===== src/rtl/neuron_sweep_sched_pkg.sv =====
// Shared types and defaults for the neuron sweep scheduler slice.
package neuron_pkg;

  localparam int NEURON_NO_DEF  = 256;
  localparam int PIPE_DEPTH_DEF = 4;

  typedef enum logic [1:0] {
    EXT_NONE = 2'd0,
    EXT_RD   = 2'd1,
    EXT_WR   = 2'd2
  } ext_req_t;

  typedef enum logic [1:0] {
    IDLE  = 2'd0,
    SWEEP = 2'd1,
    DRAIN = 2'd2
  } sched_state_t;

  // Encoding 3 on the request bus is reserved and never counts as a request.
  function automatic logic is_host_req(logic [1:0] req);
    return (req == EXT_RD) || (req == EXT_WR);
  endfunction

endpackage


===== src/rtl/neuron_sweep_sched_if.sv =====
// Host access port of the sweep scheduler: request/address in, grant and strobes out.
interface neuron_sweep_sched_if #(
  parameter int AW = 8
) ();

  logic [1:0]    ext_req;
  logic [AW-1:0] ext_addr;
  logic          ext_grant;
  logic          ext_rd_en;
  logic          ext_wr_en;
  logic [AW-1:0] ext_addr_q;

  modport master (
    output ext_req,
    output ext_addr,
    input  ext_grant,
    input  ext_rd_en,
    input  ext_wr_en,
    input  ext_addr_q
  );

  modport slave (
    input  ext_req,
    input  ext_addr,
    output ext_grant,
    output ext_rd_en,
    output ext_wr_en,
    output ext_addr_q
  );

endinterface


===== src/rtl/neuron_sweep_sched_addr_pipe.sv =====
// Valid/address delay line feeding the update (DEPTH-1) and write-back (DEPTH) stages.
module addr_pipe #(
  parameter int AW    = 8,
  parameter int DEPTH = 4
) (
  input  logic          clk,
  input  logic          reset,
  input  logic          src_valid,
  input  logic [AW-1:0] src_addr,
  output logic          mid_valid,
  output logic [AW-1:0] mid_addr,
  output logic          end_valid,
  output logic [AW-1:0] end_addr
);

  logic [DEPTH-1:0] valid_sr;
  logic [AW-1:0]    addr_sr [DEPTH];

  always_ff @(posedge clk) begin
    if (reset) begin
      valid_sr <= '0;
    end else begin
      valid_sr <= {valid_sr[DEPTH-2:0], src_valid};
    end
  end

  // Addresses are only meaningful alongside their valid bit, so they skip reset.
  always_ff @(posedge clk) begin
    addr_sr[0] <= src_addr;
    for (int i = 1; i < DEPTH; i++) begin
      addr_sr[i] <= addr_sr[i-1];
    end
  end

  assign mid_valid = valid_sr[DEPTH-2];
  assign mid_addr  = addr_sr[DEPTH-2];
  assign end_valid = valid_sr[DEPTH-1];
  assign end_addr  = addr_sr[DEPTH-1];

endmodule


===== src/rtl/neuron_sweep_sched.sv =====
// Time-step scheduler: one read/update/write-back pass over every neuron per dt tick,
// with host access to the state RAMs granted only between sweeps.
module neuron_sweep_sched
  import neuron_pkg::*;
#(
  parameter int NEURON_NO  = NEURON_NO_DEF,
  parameter int PIPE_DEPTH = PIPE_DEPTH_DEF,
  parameter int AW         = $clog2(NEURON_NO)
) (
  input  logic                       clk,
  input  logic                       reset,
  input  logic                       sys_en,
  input  logic                       dt_tick,
  neuron_sweep_sched_if.slave        host,
  output logic                       rd_en,
  output logic [AW-1:0]              rd_addr,
  output logic                       upd_en,
  output logic [AW-1:0]              upd_addr,
  output logic                       wr_en,
  output logic [AW-1:0]              wr_addr,
  output logic                       sweep_done,
  output logic                       busy,
  output logic                       overrun
);

  localparam logic [AW-1:0] LAST_ADDR = AW'(NEURON_NO - 1);

  sched_state_t  state;
  logic          pending;
  logic          start_sweep;
  logic          host_take;
  logic          upd_valid;
  logic          wr_valid;
  logic [AW-1:0] upd_addr_raw;
  logic [AW-1:0] wr_addr_raw;

  // A held request is ignored in its grant cycle, so it cannot be served twice in a row.
  assign start_sweep = sys_en && (dt_tick || pending);
  assign host_take   = is_host_req(host.ext_req) && !host.ext_grant;

  addr_pipe #(
    .AW    (AW),
    .DEPTH (PIPE_DEPTH)
  ) u_addr_pipe (
    .clk       (clk),
    .reset     (reset),
    .src_valid (rd_en),
    .src_addr  (rd_addr),
    .mid_valid (upd_valid),
    .mid_addr  (upd_addr_raw),
    .end_valid (wr_valid),
    .end_addr  (wr_addr_raw)
  );

  assign upd_en   = upd_valid;
  assign upd_addr = upd_valid ? upd_addr_raw : '0;
  assign wr_en    = wr_valid;
  assign wr_addr  = wr_valid ? wr_addr_raw : '0;

  always_ff @(posedge clk) begin
    if (reset) begin
      state           <= IDLE;
      rd_en           <= 1'b0;
      rd_addr         <= '0;
      pending         <= 1'b0;
      overrun         <= 1'b0;
      sweep_done      <= 1'b0;
      busy            <= 1'b0;
      host.ext_grant  <= 1'b0;
      host.ext_rd_en  <= 1'b0;
      host.ext_wr_en  <= 1'b0;
      host.ext_addr_q <= '0;
    end else begin
      sweep_done     <= 1'b0;
      host.ext_grant <= 1'b0;
      host.ext_rd_en <= 1'b0;
      host.ext_wr_en <= 1'b0;

      case (state)
        IDLE: begin
          if (start_sweep) begin
            state   <= SWEEP;
            busy    <= 1'b1;
            rd_en   <= 1'b1;
            rd_addr <= '0;
            // A fresh tick arriving together with a pended one stays pended.
            pending <= pending && dt_tick;
          end else if (host_take) begin
            host.ext_grant  <= 1'b1;
            host.ext_rd_en  <= (host.ext_req == EXT_RD);
            host.ext_wr_en  <= (host.ext_req == EXT_WR);
            host.ext_addr_q <= host.ext_addr;
          end
        end

        SWEEP: begin
          if (rd_addr == LAST_ADDR) begin
            rd_en <= 1'b0;
            state <= DRAIN;
          end else begin
            rd_addr <= rd_addr + 1'b1;
          end
        end

        DRAIN: begin
          if (wr_valid && (wr_addr_raw == LAST_ADDR)) begin
            state      <= IDLE;
            busy       <= 1'b0;
            sweep_done <= 1'b1;
          end
        end

        default: begin
          state <= IDLE;
          busy  <= 1'b0;
          rd_en <= 1'b0;
        end
      endcase

      // Ticks during a sweep queue one deep; anything beyond that is lost.
      if ((state != IDLE) && dt_tick) begin
        if (pending) begin
          overrun <= 1'b1;
        end else begin
          pending <= 1'b1;
        end
      end
    end
  end

endmodule


===== src/flat_wrapper.sv =====
// flat-port wrapper written by rule: the top's interface ports become plain ports
module neuron_sweep_sched_flat import neuron_pkg::*;
#(
  parameter int NEURON_NO  = NEURON_NO_DEF,
  parameter int PIPE_DEPTH = PIPE_DEPTH_DEF,
  parameter int AW         = $clog2(NEURON_NO)
)
  (clk, reset, sys_en, dt_tick, rd_en, rd_addr, upd_en, upd_addr, wr_en, wr_addr, sweep_done, busy, overrun, host_ext_req, host_ext_addr, host_ext_grant, host_ext_rd_en, host_ext_wr_en, host_ext_addr_q);
  neuron_sweep_sched_if #(.AW(AW)) host_i ();
  input  logic clk;
  input  logic reset;
  input  logic sys_en;
  input  logic dt_tick;
  output logic rd_en;
  output logic [AW-1:0] rd_addr;
  output logic upd_en;
  output logic [AW-1:0] upd_addr;
  output logic wr_en;
  output logic [AW-1:0] wr_addr;
  output logic sweep_done;
  output logic busy;
  output logic overrun;
  input wire logic [$bits(host_i.ext_req)-1:0] host_ext_req;
  input wire logic [$bits(host_i.ext_addr)-1:0] host_ext_addr;
  output wire logic [$bits(host_i.ext_grant)-1:0] host_ext_grant;
  output wire logic [$bits(host_i.ext_rd_en)-1:0] host_ext_rd_en;
  output wire logic [$bits(host_i.ext_wr_en)-1:0] host_ext_wr_en;
  output wire logic [$bits(host_i.ext_addr_q)-1:0] host_ext_addr_q;
  assign host_i.ext_req = host_ext_req;
  assign host_i.ext_addr = host_ext_addr;
  assign host_ext_grant = host_i.ext_grant;
  assign host_ext_rd_en = host_i.ext_rd_en;
  assign host_ext_wr_en = host_i.ext_wr_en;
  assign host_ext_addr_q = host_i.ext_addr_q;
  neuron_sweep_sched #(.NEURON_NO(NEURON_NO), .PIPE_DEPTH(PIPE_DEPTH), .AW(AW)) u_core (.clk(clk), .reset(reset), .sys_en(sys_en), .dt_tick(dt_tick), .host(host_i), .rd_en(rd_en), .rd_addr(rd_addr), .upd_en(upd_en), .upd_addr(upd_addr), .wr_en(wr_en), .wr_addr(wr_addr), .sweep_done(sweep_done), .busy(busy), .overrun(overrun));
endmodule

===== config.mk =====
export PLATFORM = asap7
export DESIGN_NAME = neuron_sweep_sched_flat
export DESIGN_NICKNAME = d
export VERILOG_FILES = /design/src/rtl/neuron_sweep_sched_pkg.sv /design/src/rtl/neuron_sweep_sched_if.sv /design/src/rtl/neuron_sweep_sched_addr_pipe.sv /design/src/rtl/neuron_sweep_sched.sv /design/src/flat_wrapper.sv
export SDC_FILE = /design/constraint.sdc
export NUM_CORES = 1
export LEC_CHECK = 0
export BUFFER_PORTS_ARGS = -buffer_cell BUFx4_ASAP7_75t_R
export CORE_MARGIN = 1
export CORE_UTILIZATION = 49
export CORNER = WC
export CTS_CLUSTER_DIAMETER = 40
export DETAILED_ROUTE_END_ITERATION = 7
export PLACE_DENSITY = 0.76
export SETUP_SLACK_MARGIN = 15.0
export SKIP_CTS_REPAIR_TIMING = 1
export SLEW_MARGIN = 5
export SYNTH_ARGS = -nofsm -noshare
export SYNTH_HDL_FRONTEND = slang
export SYNTH_SLANG_ARGS = --single-unit

===== constraint.sdc =====
# times in ps, capacitances in fF
create_clock -name clk -period 337 [get_ports clk]
set_input_delay 33.7 -clock clk [delete_from_list [all_inputs] [get_ports clk]]
set_output_delay 33.7 -clock clk [all_outputs]
set_load 5 [all_outputs]

==> metrics.md, run 1 <==
| Metric | Value |
|---|---|
| Synthesized area per cell | 0.1380 µm² |
| Cell variety after synth | 25 |
| Clock latency on the worst-skew pair | 96 ps |
| CTS H-tree lvls | 3 |
| M2 WL | 217 µm |
| Max VDD drop | 2.720 mV |
| Die width | 10.31 µm |
| Fmax | 2.857 GHz |
| Hold Fails Final Rpt | 0 |
| Hold WC Path Type | in2reg |
| Row count | 30 |
| Area Growth Syn to Fin | 38.16% |
| Crit path max fanout | 3 |
| Final net count | 350 |
| Clk sinks | 62 |
| CP arrival | 424 ps |
| Vias in the first global route | 2020 |
| Largest net degree at the start of global routing | 16 |
| Port bufs | 54 |
| Hold depth | 3 |
| Gr ovfl total | 0 |
| Final wirelength | 605 µm |
| Clock skew | 9.477 ps |
| Final setup viols | 11 |
| Post-Syn Area | 33.81 µm² |
| Required time of the critical path | 411 ps |
| Synth area leaders | DFFHQNx1 (53%), INVx1 (7.5%), NOR2x1 (6.7%), BUFx6f (5.2%), OA211x2 (4.5%) |
| P per Cell Area | 8685 nW/µm² |
| Avg WL per Cell | 1.509 µm |
| RSZ-0062 raised after global routing | true |
| Crit Path Class | reg2reg |
| Worst Path Buf+Inv | 1 |
| Top-area cell type share of the netlist area | 53.47% |
| Leakage | 742.9 nW |
| Placement Cell Area | 40.20 µm² |
| Worst setup margin | -13.02 ps |
| Floorplan core area | 66.92 µm² |
| Top delay family on crit path | simple AND/OR/NAND/NOR gates |
| M4 wire length | 47 µm |
| Post-synthesis cell count | 245 |
| Stages on the worst setup path | 4 |
| Share of cells above drive strength 1 | 51.91% |
| DR pass1 iterations | 2 |
| WL M3 | 307 µm |
| Critical Path Max Stage Delay | 90 ps |
| Tmin final | 350.0 ps |
| CTS max path bufs | 2 |
| Filler Cell Count | 317 |
| Area leader, netlist | DFFHQNx1 |
| CP max stage cell | DFFHQNx1 |
| Final ANT Viol Nets | 0 |
| Worst-Margin Slew | 117.8 ps |
| Ys Warns | 1 |
| Status | complete, but fails checks |
| Vias per inst | 5.561 |
| Reg2Reg Depth | 4 |
| Synth Net Count | 259 |
| Synth Register Bits | 62 |
| # diodes | 0 |
| Initial core utilization | 50.52% |
| DR DRC count | 0 |
| Detail Placement HPWL | 418.7 µm |
| Sequential-to-total area share from yosys stat | 53.47% |
| Design Power | 0.4057 mW |
| Die Area | 106.2 µm² |
| Gpl congestion | 0.5229 |
| GRT Util Overall | 6.420% |
| Startpoint types | flop |
| CP Capture Type | flop |
| CTS Root Cell | BUFx2 |
| TritonCTS Buffers | 9 |
| Clock slew at reported path FFs | 56 ps |
| Top Ports | 55 |
| Final worst path period share | 103.9% |
| Crit-path cells | OR4x1 > OR5x1 > OR4x2 > INVx2 |
| Max-slew headroom | 63.20% |
| Pins over their slew limit | 0 |
| Failing checks | negative setup slack |
| Die Ht | 10.31 µm |
| CTS tree | done |
| First-pass GRT wire length | 860 µm |
| Via count | 2230 |
| Final instance area | 46.71 µm² |
| Initial DRC Count | 29 |
| Max cap viols | 0 |
-- area by class of cell --
cell class	count	area [µm²]	area share [%]
sequential	62	18.09	38.73
timing repair buffer	101	10.72	22.94
clock inverter	4	0.3353	0.7179
tap	60	1.750	3.745
clock buffer	12	1.968	4.213
inverter	58	2.756	5.899
multi-input combinational	104	11.10	23.75
-- sequential cells by signal (all words and copies together) (netlist names) --
| register | cells |
|---|---|
| u_core.u_addr_pipe.addr_sr | 32 |
| u_core.host.ext_addr_q | 8 |
| u_core.rd_addr | 8 |
| u_core.u_addr_pipe.valid_sr | 4 |
| u_core.state | 2 |
| u_core.busy | 1 |
| u_core.host.ext_grant | 1 |
| u_core.host.ext_rd_en | 1 |
| u_core.host.ext_wr_en | 1 |
| u_core.overrun | 1 |
| u_core.pending | 1 |
| u_core.rd_en | 1 |
| u_core.sweep_done | 1 |
-- through the flow --
stage | TNS, ps | util (%) | std cells | setup slack [ps] | hold WS, ps
2_1_floorplan | -321.1 | - | 245 | -25.27 | 38.99
3_5_place_dp | -13.87 | 60.07 | 361 | -7.611 | 63.04
3_3_place_gp | 0 | 60.07 | 361 | 0.9283 | 62.82
5_1_grt | -256.3 | 69.80 | 401 | -22.67 | 11.08
6_report | -45.25 | 69.80 | 401 | -13.02 | 19.45
4_1_cts | -576.5 | 63.51 | 377 | -50.35 | -29.27
-- cell families after synthesis --
group / after synthesis / synth area share [%]
DFF: 62 / 53.47
xor gates and xnor gates: 1 / 0.4743
buffers and inverters: 81 / 15.91
and+or+nand+nor: 67 / 17.94
AOI/OAI and AO/OA: 34 / 12.20
-- metal layers --
layer,global-route usage (%),up-vias,share of wire (%)
M5,3.660,0,5.3
M3,12.25,114,51
M1,-,938,-
M7,0,-,0
M6,0,0,0
M4,3.106,46,7.8
M2,12.59,1132,36
-- cells in the mapped netlist --
master    instances
BUFx6f           12
INVx1            58
OR4x2             1
AND2x2            6
AND3x1            9
AO211x2           1
OR2x2             2
OR3x1            13
BUFx12f           1
OAI21x1           1
BUFx4f            1
DFFHQNx1         62
OA211x2          13
BUFx2             5
AOI211x1          5
OA21x2           11
AND5x1            1
NAND2x1           2
NOR2x1           26
AND4x2            2
OR4x1             4
XNOR2x2           1
AO21x1            3
BUFx3             4
OR5x1             1
-- path summary, 6_finish.rpt --
| check | to | start | slack, ps |
|---|---|---|---|
| min reg2reg | u_core.u_addr_pipe.addr_sr[2][3]$_DFF_P_ | u_core.u_addr_pipe.addr_sr[1][3]$_DFF_P_ | 54 |
| min | u_core.host.ext_addr_q[1]$_SDFFE_PP0P_ | host_ext_addr[1] | 19 |
| max | u_core.sweep_done$_SDFF_PP0_ | u_core.u_addr_pipe.addr_sr[3][7]$_DFF_P_ | -13 |
| max reg2reg | u_core.sweep_done$_SDFF_PP0_ | u_core.u_addr_pipe.addr_sr[3][7]$_DFF_P_ | -13 |
-- tightest hold or removal path: cells and delay by family --
| kind | cells | cell delay (ps) |
|---|---|---|
| AND/OR/NAND/NOR | 1 | 21 |
| AO/OA/AOI/OAI | 1 | 32 |
| buffers and inverters | 1 | 27 |
-- placed cells by master (no fill, tap or decap), types with 2 or more instances in the layout --
master and instances:
BUFx24 3, BUFx4 28, NAND2x1 2, DFFHQNx1 61, AND3x1 9, BUFx2 40, OA21x2 11, AOI211x1 5
INVx3 7, OR2x2 2, AO21x1 3, NOR2x2 9, BUFx3 9, AND4x2 2, AND2x2 6, BUFx6f 33
INVx1 47, OR3x1 12, OA211x2 14, OR4x1 4, NOR2x1 18, INVx2 7
-- power by group --
group	internal (mW)	leakage [nW]	switching [mW]
Sequential	0.182	160	0.00313
Combinational	0.0288	539	0.0294
Clock	0.0955	43.5	0.0666
Total	0.306	743	0.0991
(Power assumes the default switching activity.)
==> inputs of run 2 (changes only) <==
--- a/config.mk
+++ b/config.mk
@@ -5,6 +5,7 @@
 export SDC_FILE = /design/constraint.sdc
 export NUM_CORES = 1
 export LEC_CHECK = 0
+export ABC_AREA = 1
 export BUFFER_PORTS_ARGS = -buffer_cell BUFx4_ASAP7_75t_R
 export CORE_MARGIN = 1
 export CORE_UTILIZATION = 49
==> metrics.md, run 2 <==
| Metric | Value |
|---|---|
| Top Ports | 55 (unchanged) |
| Startpoint types | flop (unchanged) |
| Synth Register Bits | 62 (unchanged) |
| Top-area cell type share of the netlist area | 53.68% (was 53.47%) |
| Die width | 10.29 µm (was 10.31 µm) |
| Count leader, synth | DFFHQNx1 (unchanged) |
| CP arrival | 398 ps (was 424 ps) |
| Sequential share of power | 43.1% (was 45.6%) |
| M4 wire length | 35 µm (was 47 µm) |
| Largest net degree at the start of global routing | 16 (unchanged) |
| Post-Syn Area | 33.68 µm² (was 33.81 µm²) |
| Die Area | 105.9 µm² (was 106.2 µm²) |
| Clock latency on the worst-skew pair | 93 ps (was 96 ps) |
| Filler Cell Count | 297 (was 317) |
| First-pass GRT wire length | 836 µm (was 860 µm) |
| Reg area | 18.09 µm² (unchanged) |
| DR DRC count | 0 (unchanged) |
| Leakage | 750.0 nW (was 742.9 nW) |
| Max cap viols | 0 (unchanged) |
| Final worst path period share | 98.04% (was 103.9%) |
| Area leader, netlist | DFFHQNx1 (unchanged) |
| Sequential-to-total area share from yosys stat | 53.68% (was 53.47%) |
| Synth Net Count | 255 (was 259) |
| Gpl congestion | 0.5149 (was 0.5229) |
| Worst setup margin | 6.612 ps (was -13.02 ps) |
| Pre-CTS setup slack | 14.96 ps (was -7.611 ps) |
| Final net count | 363 (was 350) |
| Sw Pwr | 0.1324 mW (was 0.09914 mW) |
| Vias in the first global route | 1988 (was 2020) |
| Ys Warns | 1 (unchanged) |
| Detail Placement HPWL | 389.3 µm (was 418.7 µm) |
| DR pass1 iterations | 2 (unchanged) |
| Port bufs | 54 (unchanged) |
| Max FFs per register | 32 (unchanged) |
| Clk sinks | 62 (unchanged) |
| Switching share of total power | 28.61% (was 24.44%) |
| CTS H-tree lvls | 3 (unchanged) |
| Initial core utilization | 50.33% (was 50.52%) |
| Max-slew headroom | 43.39% (was 63.20%) |
| Max VDD drop | 2.684 mV (was 2.720 mV) |
| Worst-Margin Slew | 181.2 ps (was 117.8 ps) |
| Final cell count without fillers | 414 (was 401) |
| Tmin final | 330.4 ps (was 350.0 ps) |
| Asr flop ratio synth | 0% (unchanged) |
| Main synth FF type | DFFHQNx1 (unchanged) |
| Crit Path Class | reg2reg (unchanged) |
| Final wirelength | 568 µm (was 605 µm) |
| Hold WC Path Type | in2reg (unchanged) |
| Most common cell after layout, fill and taps aside | DFFHQNx1 (unchanged) |
| Area Growth Syn to Fin | 44.98% (was 38.16%) |
| GRT Util Overall | 6.161% (was 6.420%) |
| CTS max path bufs | 2 (unchanged) |
| Dpl cells | 363 (was 361) |
| Fmax | 3.027 GHz (was 2.857 GHz) |
| P per Cell Area | 9480 nW/µm² (was 8685 nW/µm²) |
| Gr ovfl total | 0 (unchanged) |
| Design Power | 0.4629 mW (was 0.4057 mW) |
| Synthesized area per cell | 0.1398 µm² (was 0.1380 µm²) |
| Largest regs | u_core.u_addr_pipe.addr_sr x32, u_core.host.ext_addr_q x8, u_core.rd_addr x8 (unchanged) |
| RSZ-0062 raised after global routing | true (unchanged) |
| Clock slew at reported path FFs | 53 ps (was 56 ps) |
| Via count | 2147 (was 2230) |
| CP Capture Type | flop (unchanged) |
| Avg WL per Cell | 1.372 µm (was 1.509 µm) |
| Pins over their slew limit | 0 (unchanged) |
| Post-synthesis cell count | 241 (was 245) |
| Multi-input logic area | 13.49 µm² (was 11.10 µm²) |
| CTS tree | done (unchanged) |
| M2 WL | 212 µm (was 217 µm) |
| CTS Root Cell | BUFx2 (unchanged) |
| Combinational share of power | 24.8% (was 14.5%) |
| Die Ht | 10.29 µm (was 10.31 µm) |
| Crit path max fanout | 5 (was 3) |
| Final setup viols | 0 (was 11) |
| TritonCTS Buffers | 9 (unchanged) |
| Largest Register | u_core.u_addr_pipe.addr_sr (unchanged) |
| Initial DRC Count | 28 (was 29) |
| WL M3 | 288 µm (was 307 µm) |
| Vias per inst | 5.186 (was 5.561) |
| # diodes | 0 (unchanged) |
| Row count | 30 (unchanged) |
| Status | complete, no violations (was complete, but fails checks) |
| Clock skew | 9.124 ps (was 9.477 ps) |
| Cell variety after synth | 23 (was 25) |
| Final core utilization | 72.96% (was 69.80%) |
| Share of cells above drive strength 1 | 51.13% (was 51.91%) |
| Clk pwr share | 32.2% (was 40.0%) |
| Hold Fails Final Rpt | 0 (unchanged) |
| Synth area leaders | DFFHQNx1 (54%), NOR2x1 (7.3%), INVx1 (6.9%), OA21x2 (5.2%), AOI21x1 (4.2%) (was DFFHQNx1 (53%), INVx1 (7.5%), NOR2x1 (6.7%), BUFx6f (5.2%), OA211x2 (4.5%)) |
| Final ANT Viol Nets | 0 (unchanged) |
| Required time of the critical path | 405 ps (was 411 ps) |
| Commonest cells after routing, fill and taps aside | DFFHQNx1 (61), INVx1 (46), BUFx2 (42) (was DFFHQNx1 (61), INVx1 (47), BUFx2 (40)) |
| Post-synth top cells | DFFHQNx1 (62), INVx1 (53), NOR2x1 (28) (was DFFHQNx1 (62), INVx1 (58), NOR2x1 (26)) |
| Floorplan core area | 66.92 µm² (unchanged) |
| Int Pwr | 0.3297 mW (was 0.3058 mW) |
| Setup TNS | 0 ps (was -45.25 ps) |
run 2: cell types whose count changed after synthesis, moves of 6 or more:
cell / delta
AOI21x1: +12
BUFx6f: -12
INVx2: +7
NAND2x1: +9
NAND3x1: +7
NOR2x2: +6
OA211x2: -12
OA21x2: +6
OR3x1: -11
run 2: per-layer routing:
| layer | vias up | GRT usage [%] | share of wire (%) |
|---|---|---|---|
| M7 | - | 0 | 0 |
| M6 | 0 | 0 | 0 |
| M5 | 0 | 3.777 | 5.6 |
| M4 | 44 | 2.320 | 6.2 |
| M3 | 91 | 11.47 | 51 |
| M2 | 1079 | 12.85 | 37 |
| M1 | 933 | - | - |
run 2: layout make-up:
cell class / count / area share (%)
Sequential cell: 62 / 37.06
Inverter: 60 / 6.032
Timing Repair Buffer: 102 / 21.41
Clock buffer: 14 / 3.941
Multi-Input combinational cell: 114 / 27.62
Clock inverter: 2 / 0.3583
Tap cell: 60 / 3.583
run 2: cells by family after synthesis:
logic type,count (synthesis),synth area share (%)
AND/OR/NAND/NOR,67,21.39
XOR/XNOR,5,2.381
AO/OA/AOI/OAI,41,13.03
buffers and inverters,66,9.524
flip-flops,62,53.68
run 2: per-stage QoR:
step | instance area (µm²) | hold WS (ps)
2_1_floorplan | 33.68 | 50.84
3_5_place_dp | 41.49 | 63.04
4_1_cts | 43.59 | -20.74
6_report | 48.83 | 8.174
5_1_grt | 48.83 | 0.05496
3_3_place_gp | 41.49 | 62.59
run 2: worst paths after layout:
| kind | slack (ps) | to | cells past startpoint | from |
|---|---|---|---|---|
| max | 7 | u_core.rd_addr[2]$_SDFFE_PP0P_ | 8 | u_core.rd_addr[0]$_SDFFE_PP0P_ |
| min | 8 | u_core.host.ext_addr_q[4]$_SDFFE_PP0P_ | 3 | host_ext_addr[4] |
| max reg2reg | 7 | u_core.rd_addr[2]$_SDFFE_PP0P_ | 8 | u_core.rd_addr[0]$_SDFFE_PP0P_ |
| min reg2reg | 55 | u_core.u_addr_pipe.addr_sr[1][3]$_DFF_P_ | 1 | u_core.u_addr_pipe.addr_sr[0][3]$_DFF_P_ |
run 2: power by group through the flow:
stage / clock [mW] / sequential (mW) / combinational (mW)
global placement: 0 / 0.208 / 0.0952
global route: 0.156 / 0.200 / 0.119
finish: 0.149 / 0.199 / 0.115
detailed placement: 0 / 0.208 / 0.0956
floorplan: 0 / 0.209 / 0.0690
CTS: 0.150 / 0.200 / 0.0961
run 2: worst max-delay path: stages (launching register included):
cell	delay, ps
DFFHQNx1	91
BUFx3	38
NOR2x2	18
AND2x4	38
NAND3x2	15
AOI21x1	25
BUFx6f	43
NAND3x2	16
AOI21x1	18
==> inputs of run 3 (changes only) <==
--- a/config.mk
+++ b/config.mk
@@ -8,11 +8,11 @@
 export ABC_AREA = 1
 export BUFFER_PORTS_ARGS = -buffer_cell BUFx4_ASAP7_75t_R
 export CORE_MARGIN = 1
-export CORE_UTILIZATION = 49
+export CORE_UTILIZATION = 54
 export CORNER = WC
 export CTS_CLUSTER_DIAMETER = 40
 export DETAILED_ROUTE_END_ITERATION = 7
-export PLACE_DENSITY = 0.76
+export PLACE_DENSITY = 0.8
 export SETUP_SLACK_MARGIN = 15.0
 export SKIP_CTS_REPAIR_TIMING = 1
 export SLEW_MARGIN = 5
==> constraint.sdc (replaced) <==
# times in ps, capacitances in fF
create_clock -name clk -period 340 [get_ports clk]
set_input_delay 34 -clock clk [delete_from_list [all_inputs] [get_ports clk]]
set_output_delay 34 -clock clk [all_outputs]
set_load 5 [all_outputs]
==> metrics.md, run 3 (synthesis gave the netlist of run 2 again) <==
| Metric | Value |
|---|---|
| Max cap viols | 0 (unchanged) |
| CP arrival | 404 ps (was 398 ps) |
| Clock skew | 8.603 ps (was 9.124 ps) |
| Die width | 9.897 µm (was 10.29 µm) |
| Gr ovfl total | 0 (unchanged) |
| Hold WC Path Type | in2reg (unchanged) |
| RSZ-0062 raised after global routing | true (unchanged) |
| CTS Root Cell | BUFx2 (unchanged) |
| Top delay family on crit path | simple AND/OR/NAND/NOR gates (was flip-flops) |
| Most common cell after layout, fill and taps aside | DFFHQNx1 (unchanged) |
| Clk sinks | 62 (unchanged) |
| Largest regs | u_core.u_addr_pipe.addr_sr x32, u_core.host.ext_addr_q x8, u_core.rd_addr x8 (unchanged) |
| Largest net degree at the start of global routing | 15 (was 16) |
| CP max stage cell | DFFHQNx1 (unchanged) |
| CP Capture Type | flop (unchanged) |
| Max-slew headroom | 47.20% (was 43.39%) |
| Clock slew at reported path FFs | 46 ps (was 53 ps) |
| Tmin final | 332.4 ps (was 330.4 ps) |
| Worst-Margin Slew | 169.0 ps (was 181.2 ps) |
| Combinational share of power | 26.8% (was 24.8%) |
| Clk pwr share | 25.2% (was 32.2%) |
| Clock latency on the worst-skew pair | 92 ps (was 93 ps) |
| Max FFs per register | 32 (unchanged) |
| Sw Pwr | 0.1256 mW (was 0.1324 mW) |
| Final worst path period share | 97.77% (was 98.04%) |
| Avg WL per Cell | 1.370 µm (was 1.372 µm) |
| CTS H-tree lvls | 3 (unchanged) |
| Top Ports | 55 (unchanged) |
| DR DRC count | 0 (unchanged) |
| GRT Util Overall | 6.399% (was 6.161%) |
| Die Area | 97.95 µm² (was 105.9 µm²) |
| Via count | 2140 (was 2147) |
| Int Pwr | 0.2877 mW (was 0.3297 mW) |
| Hold Fails Final Rpt | 0 (unchanged) |
| Die Ht | 9.897 µm (was 10.29 µm) |
| Floorplan core area | 59.19 µm² (was 66.92 µm²) |
| Final ANT Viol Nets | 0 (unchanged) |
| Area Growth Syn to Fin | 42.38% (was 44.98%) |
| Gpl congestion | 0.5174 (was 0.5149) |
| Largest Register | u_core.u_addr_pipe.addr_sr (unchanged) |
| CTS tree | done (unchanged) |
| Max VDD drop | 2.466 mV (was 2.684 mV) |
| Detail Placement HPWL | 374.9 µm (was 389.3 µm) |
| Final net count | 358 (was 363) |
| DR pass1 iterations | 2 (unchanged) |
| Final setup viols | 0 (unchanged) |
| Pins over their slew limit | 0 (unchanged) |
| Fin Hold WS | 11.18 ps (was 8.174 ps) |
| First-pass GRT wire length | 794 µm (was 836 µm) |
| Fmax | 3.008 GHz (was 3.027 GHz) |
| TritonCTS Buffers | 9 (unchanged) |
| Share of cells above drive strength 1 | 53.01% (was 51.13%) |
| Crit-path cells | BUFx3 > NOR2x2 > AND4x1 > AOI21x1 > NOR2x1 > NOR2x1 > NOR2x2 (was BUFx3 > NOR2x2 > AND2x4 > NAND3x2 > AOI21x1 > BUFx6f > NAND3x2 > AOI21x1) |
| Vias per inst | 5.284 (was 5.186) |
| Worst Path Buf+Inv | 1 (was 2) |
| Initial DRC Count | 15 (was 28) |
| CTS max path bufs | 2 (unchanged) |
| Worst setup margin | 7.571 ps (was 6.612 ps) |
| Pre-CTS setup slack | 8.808 ps (was 14.96 ps) |
| Design Power | 0.4141 mW (was 0.4629 mW) |
| Final wirelength | 555 µm (was 568 µm) |
| Crit path max fanout | 4 (was 5) |
| Sequential share of power | 47.9% (was 43.1%) |
| Initial core utilization | 56.90% (was 50.33%) |
| Startpoint types | flop (unchanged) |
| # diodes | 0 (unchanged) |
| Leakage | 725.2 nW (was 750.0 nW) |
| Row count | 28 (was 30) |
| Critical Path Max Stage Delay | 94 ps (was 91 ps) |
| Commonest cells after routing, fill and taps aside | DFFHQNx1 (61), INVx1 (45), BUFx2 (36) (was DFFHQNx1 (61), INVx1 (46), BUFx2 (42)) |
| Switching share of total power | 30.34% (was 28.61%) |
| Required time of the critical path | 411 ps (was 405 ps) |
| Port bufs | 54 (unchanged) |
| P per Cell Area | 8635 nW/µm² (was 9480 nW/µm²) |
| Crit Path Class | reg2reg (unchanged) |
| Status | complete, no violations (unchanged) |
| Vias in the first global route | 1914 (was 1988) |
run 3: per-stage QoR:
step / std cells / cell area [µm²] / setup TNS (ps) / util [%]
floorplan: 241 / 33.68 / -4.975 / -
global placement: 358 / 41.32 / 0 / 69.80
detailed placement: 358 / 41.32 / 0 / 69.80
CTS: 374 / 42.75 / -654.6 / 72.22
global route: 405 / 47.95 / -35.91 / 81.01
finish: 405 / 47.95 / 0 / 81.01
run 3: area by class of cell:
cell class,count,area [µm²]
clock inverter,2,0.1458
clock buffer,14,1.283
sequential,62,18.09
fill,262,11.24
timing repair buffer,97,10.13
inverter,60,2.931
multi-input combinational,114,13.73
tap,56,1.633
run 3: per-layer routing:
metal / GRT usage (%) / vias to the layer above / routed length [µm]
M7: 0 / - / 0
M6: 0 / 0 / 0
M5: 3.230 / 0 / 23
M4: 3.845 / 33 / 43
M3: 11.76 / 100 / 282
M2: 12.87 / 1083 / 206
M1: - / 924 / -
run 3: power by group through the flow:
stage	clock (mW)	combinational [mW]	sequential (mW)
floorplan	0	0.0684	0.207
global placement	0	0.0935	0.206
detailed placement	0	0.0944	0.206
CTS	0.106	0.0947	0.199
global route	0.112	0.116	0.199
finish	0.105	0.111	0.199
run 3: worst paths after layout:
path	cells past startpoint	slack, ps	from	end
hold / removal	3	11	host_ext_addr[2]	u_core.host.ext_addr_q[2]$_SDFFE_PP0P_
hold reg to reg	1	56	u_core.u_addr_pipe.addr_sr[1][4]$_DFF_P_	u_core.u_addr_pipe.addr_sr[2][4]$_DFF_P_
setup reg to reg	7	8	u_core.rd_addr[3]$_SDFFE_PP0P_	u_core.rd_addr[0]$_SDFFE_PP0P_
setup / recovery	7	8	u_core.rd_addr[3]$_SDFFE_PP0P_	u_core.rd_addr[0]$_SDFFE_PP0P_
run 3: worst min-delay path, delay by kind of cell:
kind	cells	cell delay [ps]
AO/OA/AOI/OAI	1	35
buffers and inverters	2	60
